`config.mk`:
```
export PLATFORM = asap7
export DESIGN_NAME = sprite_rom_arbiter_flat
export DESIGN_NICKNAME = d
export VERILOG_FILES = /design/src/rtl/sprite_rom_arbiter_if.sv /design/src/rtl/sprite_rom_arbiter.sv /design/src/flat_wrapper.sv
export SDC_FILE = /design/constraint.sdc
export NUM_CORES = 1
export LEC_CHECK = 0
export BUFFER_PORTS_ARGS = -buffer_cell BUFx2_ASAP7_75t_R
export CAP_MARGIN = 40
export CORE_MARGIN = 1
export CORE_UTILIZATION = 50
export CORNER = TC
export DETAILED_ROUTE_END_ITERATION = 6
export HOLD_SLACK_MARGIN = 6.0
export PLACE_DENSITY = 0.79
export SYNTH_ARGS = -nofsm -noshare
export SYNTH_HDL_FRONTEND = slang
export SYNTH_SLANG_ARGS = --single-unit
```
`constraint.sdc`:
```
# times in ps, capacitances in fF
create_clock -name vga_clk -period 440 [get_ports vga_clk]
set_input_delay 66 -clock vga_clk [delete_from_list [all_inputs] [get_ports vga_clk]]
set_output_delay 66 -clock vga_clk [all_outputs]
set_load 0.5 [all_outputs]
```
`src/rtl/sprite_rom_arbiter_if.sv`:
```
// ---------------------------------------------------------------------------
// sprite_rom_arbiter_if
// Bundles the sprite fetch request bus, the shared ROM read port and the
// response bus used by sprite_rom_arbiter.
//   req/req_addr/lock : per-requester read requests (fetch units -> arbiter)
//   gnt               : one-hot combinational grant (arbiter -> fetch units)
//   rom_addr/rom_en   : registered ROM read port (arbiter -> ROM)
//   rom_q             : ROM read data (ROM -> arbiter)
//   rsp_*             : returned palette index tagged with requester id
// The slave modport is the arbiter's view; master is the surrounding system.
// ---------------------------------------------------------------------------
interface sprite_rom_arbiter_if #(
   parameter int NUM_REQ = 4,
   parameter int ADDR_W  = 15,
   parameter int DATA_W  = 4
);
   localparam int ID_W = $clog2(NUM_REQ);

   logic [NUM_REQ-1:0]        req;
   logic [NUM_REQ*ADDR_W-1:0] req_addr;
   logic [NUM_REQ-1:0]        lock;
   logic [NUM_REQ-1:0]        gnt;
   logic [ADDR_W-1:0]         rom_addr;
   logic                      rom_en;
   logic [DATA_W-1:0]         rom_q;
   logic                      rsp_valid;
   logic [ID_W-1:0]           rsp_id;
   logic [DATA_W-1:0]         rsp_data;

   modport master (
      output req, req_addr, lock, rom_q,
      input  gnt, rom_addr, rom_en, rsp_valid, rsp_id, rsp_data
   );

   modport slave (
      input  req, req_addr, lock, rom_q,
      output gnt, rom_addr, rom_en, rsp_valid, rsp_id, rsp_data
   );
endinterface

```
`src/rtl/sprite_rom_arbiter.sv`:
```
// ---------------------------------------------------------------------------
// sprite_rom_arbiter
// Shares one synchronous sprite ROM read port between NUM_REQ sprite fetch
// units. Round-robin arbitration with a bounded burst lock; the granted
// address is registered onto the ROM port and the requester id travels
// through a ROM_LAT-deep tag pipeline so each ROM word comes back tagged.
// Ports:
//   vga_clk  : pixel clock, all state changes on its rising edge
//   reset_n  : asynchronous active-low reset
//   bus      : sprite_rom_arbiter_if.slave (request, ROM and response buses)
// ---------------------------------------------------------------------------
module sprite_rom_arbiter #(
   parameter int NUM_REQ  = 4,
   parameter int ADDR_W   = 15,
   parameter int DATA_W   = 4,
   parameter int ROM_LAT  = 1,
   parameter int LOCK_MAX = 8
) (
   input logic                vga_clk,
   input logic                reset_n,
   sprite_rom_arbiter_if.slave bus
);
   localparam int ID_W  = $clog2(NUM_REQ);
   localparam int CNT_W = $clog2(LOCK_MAX + 1);
   localparam logic [ID_W-1:0]  LAST_RST   = ID_W'(NUM_REQ - 1);
   localparam logic [CNT_W-1:0] LOCK_MAX_C = CNT_W'(LOCK_MAX);

   logic [ID_W-1:0]   last_id_q, last_id_d;
   logic              locked_q, locked_d;
   logic [CNT_W-1:0]  lock_cnt_q, lock_cnt_d;
   logic [ADDR_W-1:0] rom_addr_q, rom_addr_d;
   logic              rom_en_q, rom_en_d;
   logic [ROM_LAT-1:0] tag_vld_q, tag_vld_d;
   logic [ID_W-1:0]   tag_id_q [ROM_LAT];
   logic [ID_W-1:0]   tag_id_d [ROM_LAT];
   logic              rsp_valid_q, rsp_valid_d;
   logic [ID_W-1:0]   rsp_id_q, rsp_id_d;
   logic [DATA_W-1:0] rsp_data_q, rsp_data_d;

   logic              other_req;
   logic              hold;
   logic              gnt_any;
   logic [ID_W-1:0]   gnt_id;
   logic [ID_W-1:0]   cand;

   // Arbitration: the lock holder keeps the port while it is under its burst
   // budget, or beyond it when nobody else is asking; otherwise rotate.
   always_comb begin
      other_req = |(bus.req & ~(NUM_REQ'(1) << last_id_q));
      hold      = locked_q && bus.req[last_id_q] &&
                  ((lock_cnt_q < LOCK_MAX_C) || !other_req);
      gnt_any   = 1'b0;
      gnt_id    = last_id_q;
      cand      = last_id_q;
      if (hold) begin
         gnt_any = 1'b1;
      end else begin
         // k runs to NUM_REQ so the previous winner is searched last.
         for (int k = 1; k <= NUM_REQ; k++) begin
            cand = ID_W'((int'(last_id_q) + k) % NUM_REQ);
            if (!gnt_any && bus.req[cand]) begin
               gnt_any = 1'b1;
               gnt_id  = cand;
            end
         end
      end
      if (!reset_n) begin
         gnt_any = 1'b0;
      end
   end

   assign bus.gnt = gnt_any ? (NUM_REQ'(1) << gnt_id) : '0;

   always_comb begin
      last_id_d   = last_id_q;
      locked_d    = 1'b0;
      lock_cnt_d  = '0;
      rom_addr_d  = rom_addr_q;
      rom_en_d    = 1'b0;
      rsp_valid_d = 1'b0;
      rsp_id_d    = rsp_id_q;
      rsp_data_d  = rsp_data_q;

      // Stage 0: accepted grant drives the ROM port and enters the tag pipe
      if (gnt_any) begin
         rom_addr_d = bus.req_addr[gnt_id*ADDR_W +: ADDR_W];
         rom_en_d   = 1'b1;
         last_id_d  = gnt_id;
         if (gnt_id == last_id_q && locked_q) begin
            lock_cnt_d = (lock_cnt_q == LOCK_MAX_C) ? lock_cnt_q
                                                    : CNT_W'(lock_cnt_q + 1'b1);
         end else begin
            lock_cnt_d = CNT_W'(1);
         end
         locked_d = bus.lock[gnt_id];
      end

      tag_vld_d[0] = gnt_any;
      tag_id_d[0]  = gnt_id;
      // Stages 1..ROM_LAT-1: tag follows the read through the ROM latency
      for (int i = 1; i < ROM_LAT; i++) begin
         tag_vld_d[i] = tag_vld_q[i-1];
         tag_id_d[i]  = tag_id_q[i-1];
      end

      // Response stage: ROM word is valid while the last tag stage is
      if (tag_vld_q[ROM_LAT-1]) begin
         rsp_valid_d = 1'b1;
         rsp_id_d    = tag_id_q[ROM_LAT-1];
         rsp_data_d  = bus.rom_q;
      end
   end

   always_ff @(posedge vga_clk or negedge reset_n) begin
      if (!reset_n) begin
         last_id_q   <= LAST_RST;
         locked_q    <= 1'b0;
         lock_cnt_q  <= '0;
         rom_addr_q  <= '0;
         rom_en_q    <= 1'b0;
         tag_vld_q   <= '0;
         for (int i = 0; i < ROM_LAT; i++) begin
            tag_id_q[i] <= '0;
         end
         rsp_valid_q <= 1'b0;
         rsp_id_q    <= '0;
         rsp_data_q  <= '0;
      end else begin
         last_id_q   <= last_id_d;
         locked_q    <= locked_d;
         lock_cnt_q  <= lock_cnt_d;
         rom_addr_q  <= rom_addr_d;
         rom_en_q    <= rom_en_d;
         tag_vld_q   <= tag_vld_d;
         for (int i = 0; i < ROM_LAT; i++) begin
            tag_id_q[i] <= tag_id_d[i];
         end
         rsp_valid_q <= rsp_valid_d;
         rsp_id_q    <= rsp_id_d;
         rsp_data_q  <= rsp_data_d;
      end
   end

   assign bus.rom_addr  = rom_addr_q;
   assign bus.rom_en    = rom_en_q;
   assign bus.rsp_valid = rsp_valid_q;
   assign bus.rsp_id    = rsp_id_q;
   assign bus.rsp_data  = rsp_data_q;
endmodule

```
`src/flat_wrapper.sv`:
```
// flat-port wrapper written by rule: the top's interface ports become plain ports
module sprite_rom_arbiter_flat 
#(
   parameter int NUM_REQ  = 4,
   parameter int ADDR_W   = 15,
   parameter int DATA_W   = 4,
   parameter int ROM_LAT  = 1,
   parameter int LOCK_MAX = 8
)
  (vga_clk, reset_n, bus_req, bus_req_addr, bus_lock, bus_rom_q, bus_gnt, bus_rom_addr, bus_rom_en, bus_rsp_valid, bus_rsp_id, bus_rsp_data);
  sprite_rom_arbiter_if #(.NUM_REQ(NUM_REQ), .ADDR_W(ADDR_W), .DATA_W(DATA_W)) bus_i ();
  input logic vga_clk;
  input logic reset_n;
  input wire logic [$bits(bus_i.req)-1:0] bus_req;
  input wire logic [$bits(bus_i.req_addr)-1:0] bus_req_addr;
  input wire logic [$bits(bus_i.lock)-1:0] bus_lock;
  input wire logic [$bits(bus_i.rom_q)-1:0] bus_rom_q;
  output wire logic [$bits(bus_i.gnt)-1:0] bus_gnt;
  output wire logic [$bits(bus_i.rom_addr)-1:0] bus_rom_addr;
  output wire logic [$bits(bus_i.rom_en)-1:0] bus_rom_en;
  output wire logic [$bits(bus_i.rsp_valid)-1:0] bus_rsp_valid;
  output wire logic [$bits(bus_i.rsp_id)-1:0] bus_rsp_id;
  output wire logic [$bits(bus_i.rsp_data)-1:0] bus_rsp_data;
  assign bus_i.req = bus_req;
  assign bus_i.req_addr = bus_req_addr;
  assign bus_i.lock = bus_lock;
  assign bus_i.rom_q = bus_rom_q;
  assign bus_gnt = bus_i.gnt;
  assign bus_rom_addr = bus_i.rom_addr;
  assign bus_rom_en = bus_i.rom_en;
  assign bus_rsp_valid = bus_i.rsp_valid;
  assign bus_rsp_id = bus_i.rsp_id;
  assign bus_rsp_data = bus_i.rsp_data;
  sprite_rom_arbiter #(.NUM_REQ(NUM_REQ), .ADDR_W(ADDR_W), .DATA_W(DATA_W), .ROM_LAT(ROM_LAT), .LOCK_MAX(LOCK_MAX)) u_core (.vga_clk(vga_clk), .reset_n(reset_n), .bus(bus_i));
endmodule
```
==> impl_metrics.yaml, run 1 <==
status:
  status: "finished, final reports clean"
cells_and_area:
  utilization: 0.729
  antenna_cells: 0
  finalNonFillerCells: 438
  stdcell_area_um2: 43.2
  syn_to_final_growth_pct: 39.0
  drive_above_1_share: 0.518
  nets: 455
timing:
  setup_viol: 0
  fin_crit_sh: 0.998
  max_slew_margin: 0.680
  worst_pin_slew_ps: 102
  worst_slack_ps: 0.951
  rsz0062_at_grt: "true"
  hold_viol: 0
  finalCriticalPeriod_ps: 439
  max_clock_freq_mhz: 2280
  slew_viol_final: 0
  clock_skew_ps: 4.47
floorplan:
  initial_core_util: 0.525
  rows: 28
  dieArea_um2: 97.6
  num_io_pins: 101
  die-height_um: 9.88
  die_w_um: 9.88
  fp.coreArea_um2: 59.2
worst_setup_path:
  worstPathMaxFanout: 5
  cp_data_required_time_ps: 374
  critPathCaptureType: "primary output"
  worst_setup_path_start_kind: "register"
  critPathArrivalTime_ps: 373
  timing_worst_setup_path_type: "reg2out"
place:
  numPortBuffers: 100
  dp_cells: 420
  gp_congestion: 0.546
  dpl_worst_slack_ps: 19.5
  placed_area_um2: 40.9
  dp_hpwl_um: 575
routing:
  firstDrtPassIters: 4
  drc_errors: 0
  drt_iter0_markers: 40
  ant_nets: 0
  wl_per_cell_um: 1.68
  vias_per_cell: 6.14
  wl_um: 736
  dr_total_vias: 2688
power_and_ir_drop:
  power.share.clock: 0.101
  total_power_w: 0.000660
  cell_internal_pwr_w: 0.000406
  switchingPower_w: 0.000253
  sw_frac_of_total: 0.384
  ir_drop_mv: 4.34
  leakagePower_nw: 31.3
  comb_power_share: 0.680
  p_seq_frac: 0.218
  power_density_mw_per_mm2: 15300
synthesis:
  syn_inst: 237
  synth_area_um2: 31.1
  yosysUniqueCellTypes: 31
  synth_area_per_cell_um2: 0.131
  ys.flop_type: "DFFASRHQNx1"
  synth-seq-cells: 32
  yosys_warnings: 1
  synthArstFlopShare: 1.00
  ys_seq_area_frac: 0.391
clock_network:
  cts_buffers: 5
  ctsHtreeMaxLevel: 2
  clk_pin_slew_ps: 31
  clk_path_buf_depth: 2
  cts_tree: "built"
  cts_sinks: 32
  cts-root-buf: "BUFx2"
  clock_latency_ps: 51
global_route:
  grt_max_degree: 33
  grt_usage: 0.0936
  grt_overflow_total: 0
  grt_pass1_wl_mm: 1.18
  grt_pass1_vias: 2646
hold_path:
  hp-class: "in2reg"
flow_run:
  maxCapViolCount: 0
[state kept, by name, summed over array words and instances, names as in the netlist]
| register | cells |
|---|---|
| u_core.bus.rom_addr | 15 |
| u_core.bus.rsp_data | 4 |
| u_core.lock_cnt_q | 4 |
| u_core.bus.rsp_id | 2 |
| u_core.last_id_q | 2 |
| u_core.tag_id_q | 2 |
| u_core.bus.rom_en | 1 |
| u_core.bus.rsp_valid | 1 |
| u_core.locked_q | 1 |
[critical path: stages, from the launching register on]
cell and delay [ps]:
DFFASRHQNx1 73, OR5x1 47, OA31x2 29, OA211x2 40, OA211x2 36, XNOR2x1 30, INVx2 20, AND3x4 30
BUFx3 17
[stage by stage]
step | TNS (ps) | hold slack (ps)
2_1_floorplan | 0 | 39.3
3_3_place_gp | 0 | 65.0
3_5_place_dp | 0 | 66.4
4_1_cts | 0 | 30.0
5_1_grt | -25.4 | 27.2
6_report | 0 | 30.2
[power groups by stage]
stage | Clock [W] | Sequential, W | Combinational (W)
5_1_grt | 0.0000701 | 0.000146 | 0.000471
2_1_floorplan | 0 | 0.000144 | 0.000329
6_report | 0.0000669 | 0.000144 | 0.000449
3_3_place_gp | 0 | 0.000146 | 0.000391
4_1_cts | 0.0000674 | 0.000144 | 0.000437
3_5_place_dp | 0 | 0.000147 | 0.000395
[final timing paths]
kind                       slack [ps]                                   to                            start  cells after the start
setup / recovery                    1                           bus_gnt[3]  u_core.last_id_q[1]$_DFFE_PN1P_                      8
hold / removal                     30   u_core.bus.rsp_data[2]$_DFFE_PN0P_                     bus_rom_q[2]                      2
setup reg to reg                   23   u_core.bus.rom_addr[8]$_DFFE_PN0P_  u_core.last_id_q[1]$_DFFE_PN1P_                     11
hold reg to reg                    64     u_core.bus.rsp_id[1]$_DFFE_PN0P_     u_core.tag_id_q[1]$_DFF_PN0_                      2
max in group asynchronous         337      u_core.last_id_q[0]$_DFFE_PN1P_                          reset_n                      2
min in group asynchronous          41  u_core.bus.rom_addr[11]$_DFFE_PN0P_                          reset_n                      2
[routing by layer]
metal | part of all wire | GRT usage | routed length, µm
M6 | 0 | 0 | 0
M2 | 0.31 | 0.175 | 227
M7 | 0 | 0 | 0
M3 | 0.47 | 0.185 | 346
M4 | 0.16 | 0.0604 | 115
M5 | 0.063 | 0.0396 | 46
[cells in the mapped netlist, types with 8 or more instances]
| cell | number | area [µm²] |
|---|---|---|
| DFFASRHQNx1 | 32 | 12.1 |
| AO32x1 | 11 | 1.28 |
| AO221x1 | 10 | 1.46 |
| AND2x2 | 41 | 3.59 |
| BUFx2 | 8 | 0.583 |
| NAND2x1 | 14 | 1.22 |
| OR3x1 | 9 | 0.787 |
| OA21x2 | 12 | 1.22 |
| INVx1 | 31 | 1.36 |
| AOI21x1 | 9 | 1.05 |
| AO21x1 | 21 | 1.84 |
[cell type report]
class | instances | area [µm²]
Inverter | 33 | 1.53
Sequential cell | 32 | 12.1
Clock buffer | 8 | 0.948
Tie cell | 32 | 1.40
Fill cell | 353 | 16.0
Timing Repair Buffer | 120 | 9.32
Multi-Input combinational cell | 157 | 16.2
Tap cell | 56 | 1.63
[cells by family (layout without fill, tap and decap cells)]
logic type	after synthesis	in the layout	synth area share
AO/OA/AOI/OAI	75	75	0.271
XOR/XNOR	3	3	0.0160
buffers and inverters	47	161	0.0934
flip-flops	32	32	0.391
other	1	32	0.00141
AND/OR/NAND/NOR	79	79	0.228
[cell usage in the layout, fill, tap and decap left out, types with 3 or more instances in the layout]
| cell | n |
|---|---|
| NAND2x1 | 14 |
| OR3x1 | 9 |
| OA21x2 | 12 |
| DFFASRHQNx1 | 32 |
| AND3x1 | 4 |
| BUFx6f | 4 |
| AO21x1 | 21 |
| BUFx2 | 102 |
| OAI21x1 | 3 |
| AO221x1 | 10 |
| AND2x2 | 41 |
| AO32x1 | 11 |
| AOI21x1 | 9 |
| INVx1 | 29 |
| TIEHIx1 | 32 |
| BUFx3 | 19 |
| NOR2x1 | 5 |
| INVx2 | 3 |
| OA211x2 | 6 |
[repair_timing]
item | CTS | global route
gates resized for setup | 7 | 3
setup endpoints to repair | 4 | 4
setup buffers | 7 | 2
hold buffers | 0 | 0
pin swaps | 4 | 4
hold endpoints to repair | 0 | 0
gates cloned | 1 | 0
(Power assumes the default switching activity.)
==> run 2, diff against run 1 <==
CORE_MARGIN = 2   (was 1)
==> run 2 against run 1 <==
- non-clock buffer count decreased by 5
- maximum frequency decreased by 2.1%
- the flow now finishes with violations (negative setup slack)
- power decreased by 3.5%
- first-iteration DRC count increased by 130%
- global-route usage decreased by 2.2 points
- die area increased by 45%
- critical endpoint unchanged
==> impl_metrics.yaml, run 2 (synthesis gave the netlist of run 1 again) <==
routing:
  wl_um: 815
  drt_iter0_markers: 92
  vias_per_cell: 6.14
  dr_total_vias: 2657
  drc_errors: 0
  wl_per_cell_um: 1.88
  ant_nets: 0
  firstDrtPassIters: 4
cells_and_area:
  layout_commonest_cell: "BUFx2"
  largest_reg_flops: 15
  nets: 450
  syn_to_final_growth_pct: 37.0
  drive_above_1_share: 0.509
  stdcell_area_um2: 42.6
  nFillCells: 314
  layout_common_cells: "102 x BUFx2, 41 x AND2x2, 32 x DFFASRHQNx1, 32 x TIEHIx1, 30 x INVx1"
  antenna_cells: 0
timing:
  slew_viol_final: 0
  worst_slack_ps: -8.47
  fin_hold_ws_ps: 29.6
  clock_skew_ps: 4.15
  hold_viol: 0
  fin_crit_sh: 1.02
  rsz0062_at_grt: "true"
  max_clock_freq_mhz: 2230
  max_slew_margin: 0.698
  worst_pin_slew_ps: 96.8
  setup_viol: 4
  finalCriticalPeriod_ps: 448
floorplan:
  num_io_pins: 101
  rows: 28
  fp.coreArea_um2: 58.8
  dieArea_um2: 141
  die-height_um: 11.9
  initial_core_util: 0.528
  die_w_um: 11.9
worst_setup_path:
  worstPathMaxFanout: 6
  critPathArrivalTime_ps: 382
  worst_setup_path_start_kind: "register"
  critPathCaptureType: "primary output"
  timing_worst_setup_path_type: "reg2out"
  cp_data_required_time_ps: 374
place:
  dp_hpwl_um: 677
  placed_area_um2: 41.0
  numPortBuffers: 100
  gp_congestion: 0.549
power_and_ir_drop:
  ir_drop_mv: 5.24
  power_density_mw_per_mm2: 15000
  leakagePower_nw: 30.5
  total_power_w: 0.000636
global_route:
  grt_max_degree: 33
  grt_usage: 0.0718
  grt_pass1_vias: 2625
  grt_pass1_wl_mm: 1.28
  grt_overflow_total: 0
clock_network:
  cts-root-buf: "BUFx2"
  ctsHtreeMaxLevel: 2
  cts_tree: "built"
  clock_latency_ps: 51
  cts_sinks: 32
  clk_pin_slew_ps: 33
  clk_path_buf_depth: 2
  cts_buffers: 5
status:
  status: "finished, violations left"
  violations: "negative setup slack"
flow_run:
  maxCapViolCount: 0
hold_path:
  hp-class: "in2reg"
[run 2: power by group]
group	leakage [nW]	switching [W]	internal [W]
combinational	23.8	0.000202	0.000222
clock	1.19	0.0000290	0.0000380
sequential	5.49	0.0000163	0.000129
total	30.5	0.000247	0.000389
[run 2: critical path, stage by stage (launching register included)]
cell	delay, ps
DFFASRHQNx1	80
OR5x1	49
OA31x2	29
OA211x2	41
OA211x2	35
XNOR2x1	32
INVx2	18
AND3x4	29
BUFx6f	16
[run 2: final cells by class]
cell class                 instances  area (µm²)  share of cell area
inverter                          33        1.52              0.0356
clock buffer                       8       0.948              0.0223
tie                               32        1.40              0.0329
sequential                        32        12.1               0.285
multi-input combinational        157        16.1               0.379
timing repair buffer             115        8.82               0.207
tap                               56        1.63              0.0384
[run 2: stage by stage]
stage | cells | worst slack, ps | util | TNS (ps)
after CTS | 433 | -12.7 | 0.724 | -45.5
after global routing | 433 | -21.9 | 0.724 | -80.9
final | 433 | -8.47 | 0.724 | -27.2
after detailed placement | 421 | 18.1 | 0.697 | 0
after global placement | 421 | 19.8 | 0.697 | 0
after floorplan | 268 | 36.3 | - | 0
[run 2: final timing paths]
check,slack (ps),start,cells after the start,to
hold / removal,30,bus_req_addr[12],3,u_core.bus.rom_addr[12]$_DFFE_PN0P_
min in group asynchronous,40,reset_n,2,u_core.bus.rom_addr[11]$_DFFE_PN0P_
setup reg to reg,22,u_core.last_id_q[1]$_DFFE_PN1P_,11,u_core.bus.rom_addr[0]$_DFFE_PN0P_
hold reg to reg,64,u_core.tag_id_q[1]$_DFF_PN0_,2,u_core.bus.rsp_id[1]$_DFFE_PN0P_
setup / recovery,-8,u_core.last_id_q[1]$_DFFE_PN1P_,8,bus_gnt[3]
max in group asynchronous,342,reset_n,2,u_core.last_id_q[0]$_DFFE_PN1P_
[run 2: what timing repair did]
| item | 4_1_cts | 5_1_grt |
|---|---|---|
| pin swaps | 4 | 2 |
| hold buffers | 0 | 0 |
| setup buffers | 4 | 0 |
| setup endpoints to repair | 4 | 4 |
| resized for setup | 9 | 0 |
[run 2: routing by layer]
metal  up-vias  global-route usage  wire, µm
M7           -                   0         0
M3         183               0.131       353
M4          49              0.0560       129
M5           0              0.0404        71
M1        1052                   -         -
M2        1373               0.130       261
M6           0                   0         0
==> run 3, diff against run 2 <==
CORE_UTILIZATION = 45   (was 50)
PLACE_DENSITY = 0.75   (was 0.79)
clock period = 360 ps   (was 440 ps; I/O delays follow)
==> run 3 against run 2 <==
- the flow still finishes with violations (negative setup slack)
- highest routed layer unchanged
- critical path type unchanged
- die area is 7.3% higher
- critical path depth did not move
- clock power decreased by 1%
- sequential cell count stayed put
- global-route usage fell by 0.22 points
- count of clock-buffer cells in the layout down 1
- register-to-register slack worse by 65 ps
- design area up 9.6%
- sequential power rose by 21%
- worst setup slack got worse by 60 ps
- worst hold slack lost 9.7 ps
==> impl_metrics.yaml, run 3 (synthesis gave the netlist of run 1 again) <==
hold_path:
  holdPathStages: 2
  hp-class: "in2reg"
  hold_path_end: "u_core.bus.rsp_data[3]$_DFFE_PN0P_"
  hold_start: "bus_rom_q[3]"
worst_setup_path:
  crit_top_cell: "OA211x2"
  worst_setup_path_start_kind: "register"
  cp_data_required_time_ps: 306
  crit_chain: "OR5x1 > OA31x2 > OA211x2 > OA211x2 > XNOR2x1 > BUFx3 > AND3x4 > BUFx6f"
  critPathCaptureType: "primary output"
  worstPathMaxFanout: 6
  timing.rr.start: "u_core.last_id_q[1]$_DFFE_PN1P_"
  reg2regPathDepth: 12
  timing_worst_setup_path_type: "reg2out"
  cpMaxStageDelayCell: "DFFASRHQNx1"
  crit_buf_inv: 2
  critPathArrivalTime_ps: 374
  cpPeakStageDelay_ps: 73
  reg2reg_to: "u_core.bus.rom_addr[13]$_DFFE_PN0P_"
  cp_top_family: "compound AO/OA/AOI/OAI gates"
  r2r_slack_ps: -42
clock_network:
  clock_latency_ps: 49
  clk_pin_slew_ps: 30
  cts_sinks: 32
  ctsHtreeMaxLevel: 2
  cts_buffers: 5
  cts-root-buf: "BUFx2"
  cts_tree: "built"
  clk_path_buf_depth: 2
routing:
  m2_length_um: 306
  vias_per_cell: 6.10
  highest_layer: "M5"
  drc_errors: 0
  wl_per_cell_um: 1.87
  firstDrtPassIters: 4
  dr_total_vias: 2810
  ant_nets: 0
  wl_um: 863
  m4WireLength_um: 142
  dr_wl_m3_um: 351
  drt_iter0_markers: 55
place:
  dp_hpwl_um: 698
  dpl_worst_slack_ps: -31.6
  numPortBuffers: 100
  gp_congestion: 0.545
power_and_ir_drop:
  power_density_mw_per_mm2: 20800
  leakagePower_nw: 36.4
  total_power_w: 0.000969
  ir_drop_mv: 6.39
floorplan:
  rows: 30
  num_io_pins: 101
  initial_core_util: 0.467
  die_w_um: 12.3
  die-height_um: 12.3
  dieArea_um2: 151
  fp.coreArea_um2: 66.5
timing:
  clock_skew_ps: 3.69
  finalCriticalPeriod_ps: 428
  rsz0062_at_grt: "true"
  slew_viol_final: 0
  max_slew_margin: 0.698
  fin_crit_sh: 1.19
  setup_tns_ps: -757
  worst_slack_ps: -68.5
  setup_viol: 21
  worst_pin_slew_ps: 96.8
  max_clock_freq_mhz: 2330
  hold_viol: 0
flow_run:
  maxCapViolCount: 0
cells_and_area:
  largest_reg_flops: 15
  syn_to_final_growth_pct: 50.1
  layout_commonest_cell: "BUFx2"
  antenna_cells: 0
  drive_above_1_share: 0.536
  layout_common_cells: "101 x BUFx2, 32 x DFFASRHQNx1, 32 x TIEHIx1"
  nets: 475
status:
  status: "finished, violations left"
  violations: "negative setup slack"
global_route:
  grt_max_degree: 33
  grt_pass1_vias: 2717
  grt_usage: 0.0696
  grt_overflow_total: 0
  grt_pass1_wl_mm: 1.36
[run 3: cell types whose count changed in the layout (fill, tap and decap cells not counted), sizes merged]
cell and delta:
BUF +24
[run 3: area by class of cell]
type	count	area [µm²]
Clock buffer	7	0.714
Timing Repair Buffer	140	12.2
Fill cell	373	19.9
Sequential cell	32	12.1
Inverter	33	1.52
Tap cell	60	1.75
Multi-Input combinational cell	157	16.9
Tie cell	32	1.40
[run 3: worst max path at each step]
stage                                    endpoint                             from  slack [ps]  cells past startpoint
2_1_floorplan  u_core.bus.rom_addr[8]$_DFFE_PN0P_  u_core.last_id_q[0]$_DFFE_PN1P_         -13                     11
3_3_place_gp                           bus_gnt[0]                       bus_req[2]         -30                      9
3_5_place_dp                           bus_gnt[0]                       bus_req[2]         -32                      9
4_1_cts                                bus_gnt[2]  u_core.last_id_q[1]$_DFFE_PN1P_         -70                      8
5_1_grt                                bus_gnt[3]  u_core.last_id_q[1]$_DFFE_PN1P_         -84                      8
6_report                               bus_gnt[2]  u_core.last_id_q[1]$_DFFE_PN1P_         -68                      8
[run 3: stage by stage]
| stage | hold slack [ps] | std cells | instance area (µm²) | util |
|---|---|---|---|---|
| floorplan | 27.3 | 268 | 33.0 | - |
| global placement | 65.0 | 441 | 43.0 | 0.646 |
| detailed placement | 65.9 | 441 | 43.0 | 0.646 |
| CTS | 18.5 | 457 | 45.8 | 0.688 |
| global route | 16.3 | 461 | 46.6 | 0.701 |
| finish | 19.9 | 461 | 46.6 | 0.701 |
[run 3: worst register-to-register path: stages, from the launching register on]
cell	delay [ps]
DFFASRHQNx1	73
OR5x1	47
OA31x2	29
OA211x2	39
OA211x2	36
XNOR2x1	29
BUFx3	25
BUFx3	18
BUFx6f	17
BUFx6f	17
AND2x2	19
AO21x1	21
AO221x1	28
[run 3: power breakdown]
group          internal (W)  leakage [nW]  total (W)  switching [W]
logic              0.000430          30.1   0.000727       0.000296
registers          0.000158          5.49   0.000176      0.0000184
clock network     0.0000327         0.819  0.0000660      0.0000333
total              0.000621          36.4   0.000969       0.000348
[run 3: what timing repair did]
item | in CTS | in global routing
endpoints found under the setup margin | 20 | 24
gates cloned | 3 | 0
resized for setup | 30 | 16
pin swaps | 11 | 8
setup buffers | 6 | 6
hold endpoints to repair | 0 | 0
hold buffers | 0 | 0
[run 3: layer usage]
layer  GRT usage  up-vias
M3         0.121      219
M2         0.138     1442
M6             0        0
M1             -     1101
M5        0.0331        0
M7             0        -
M4        0.0547       48
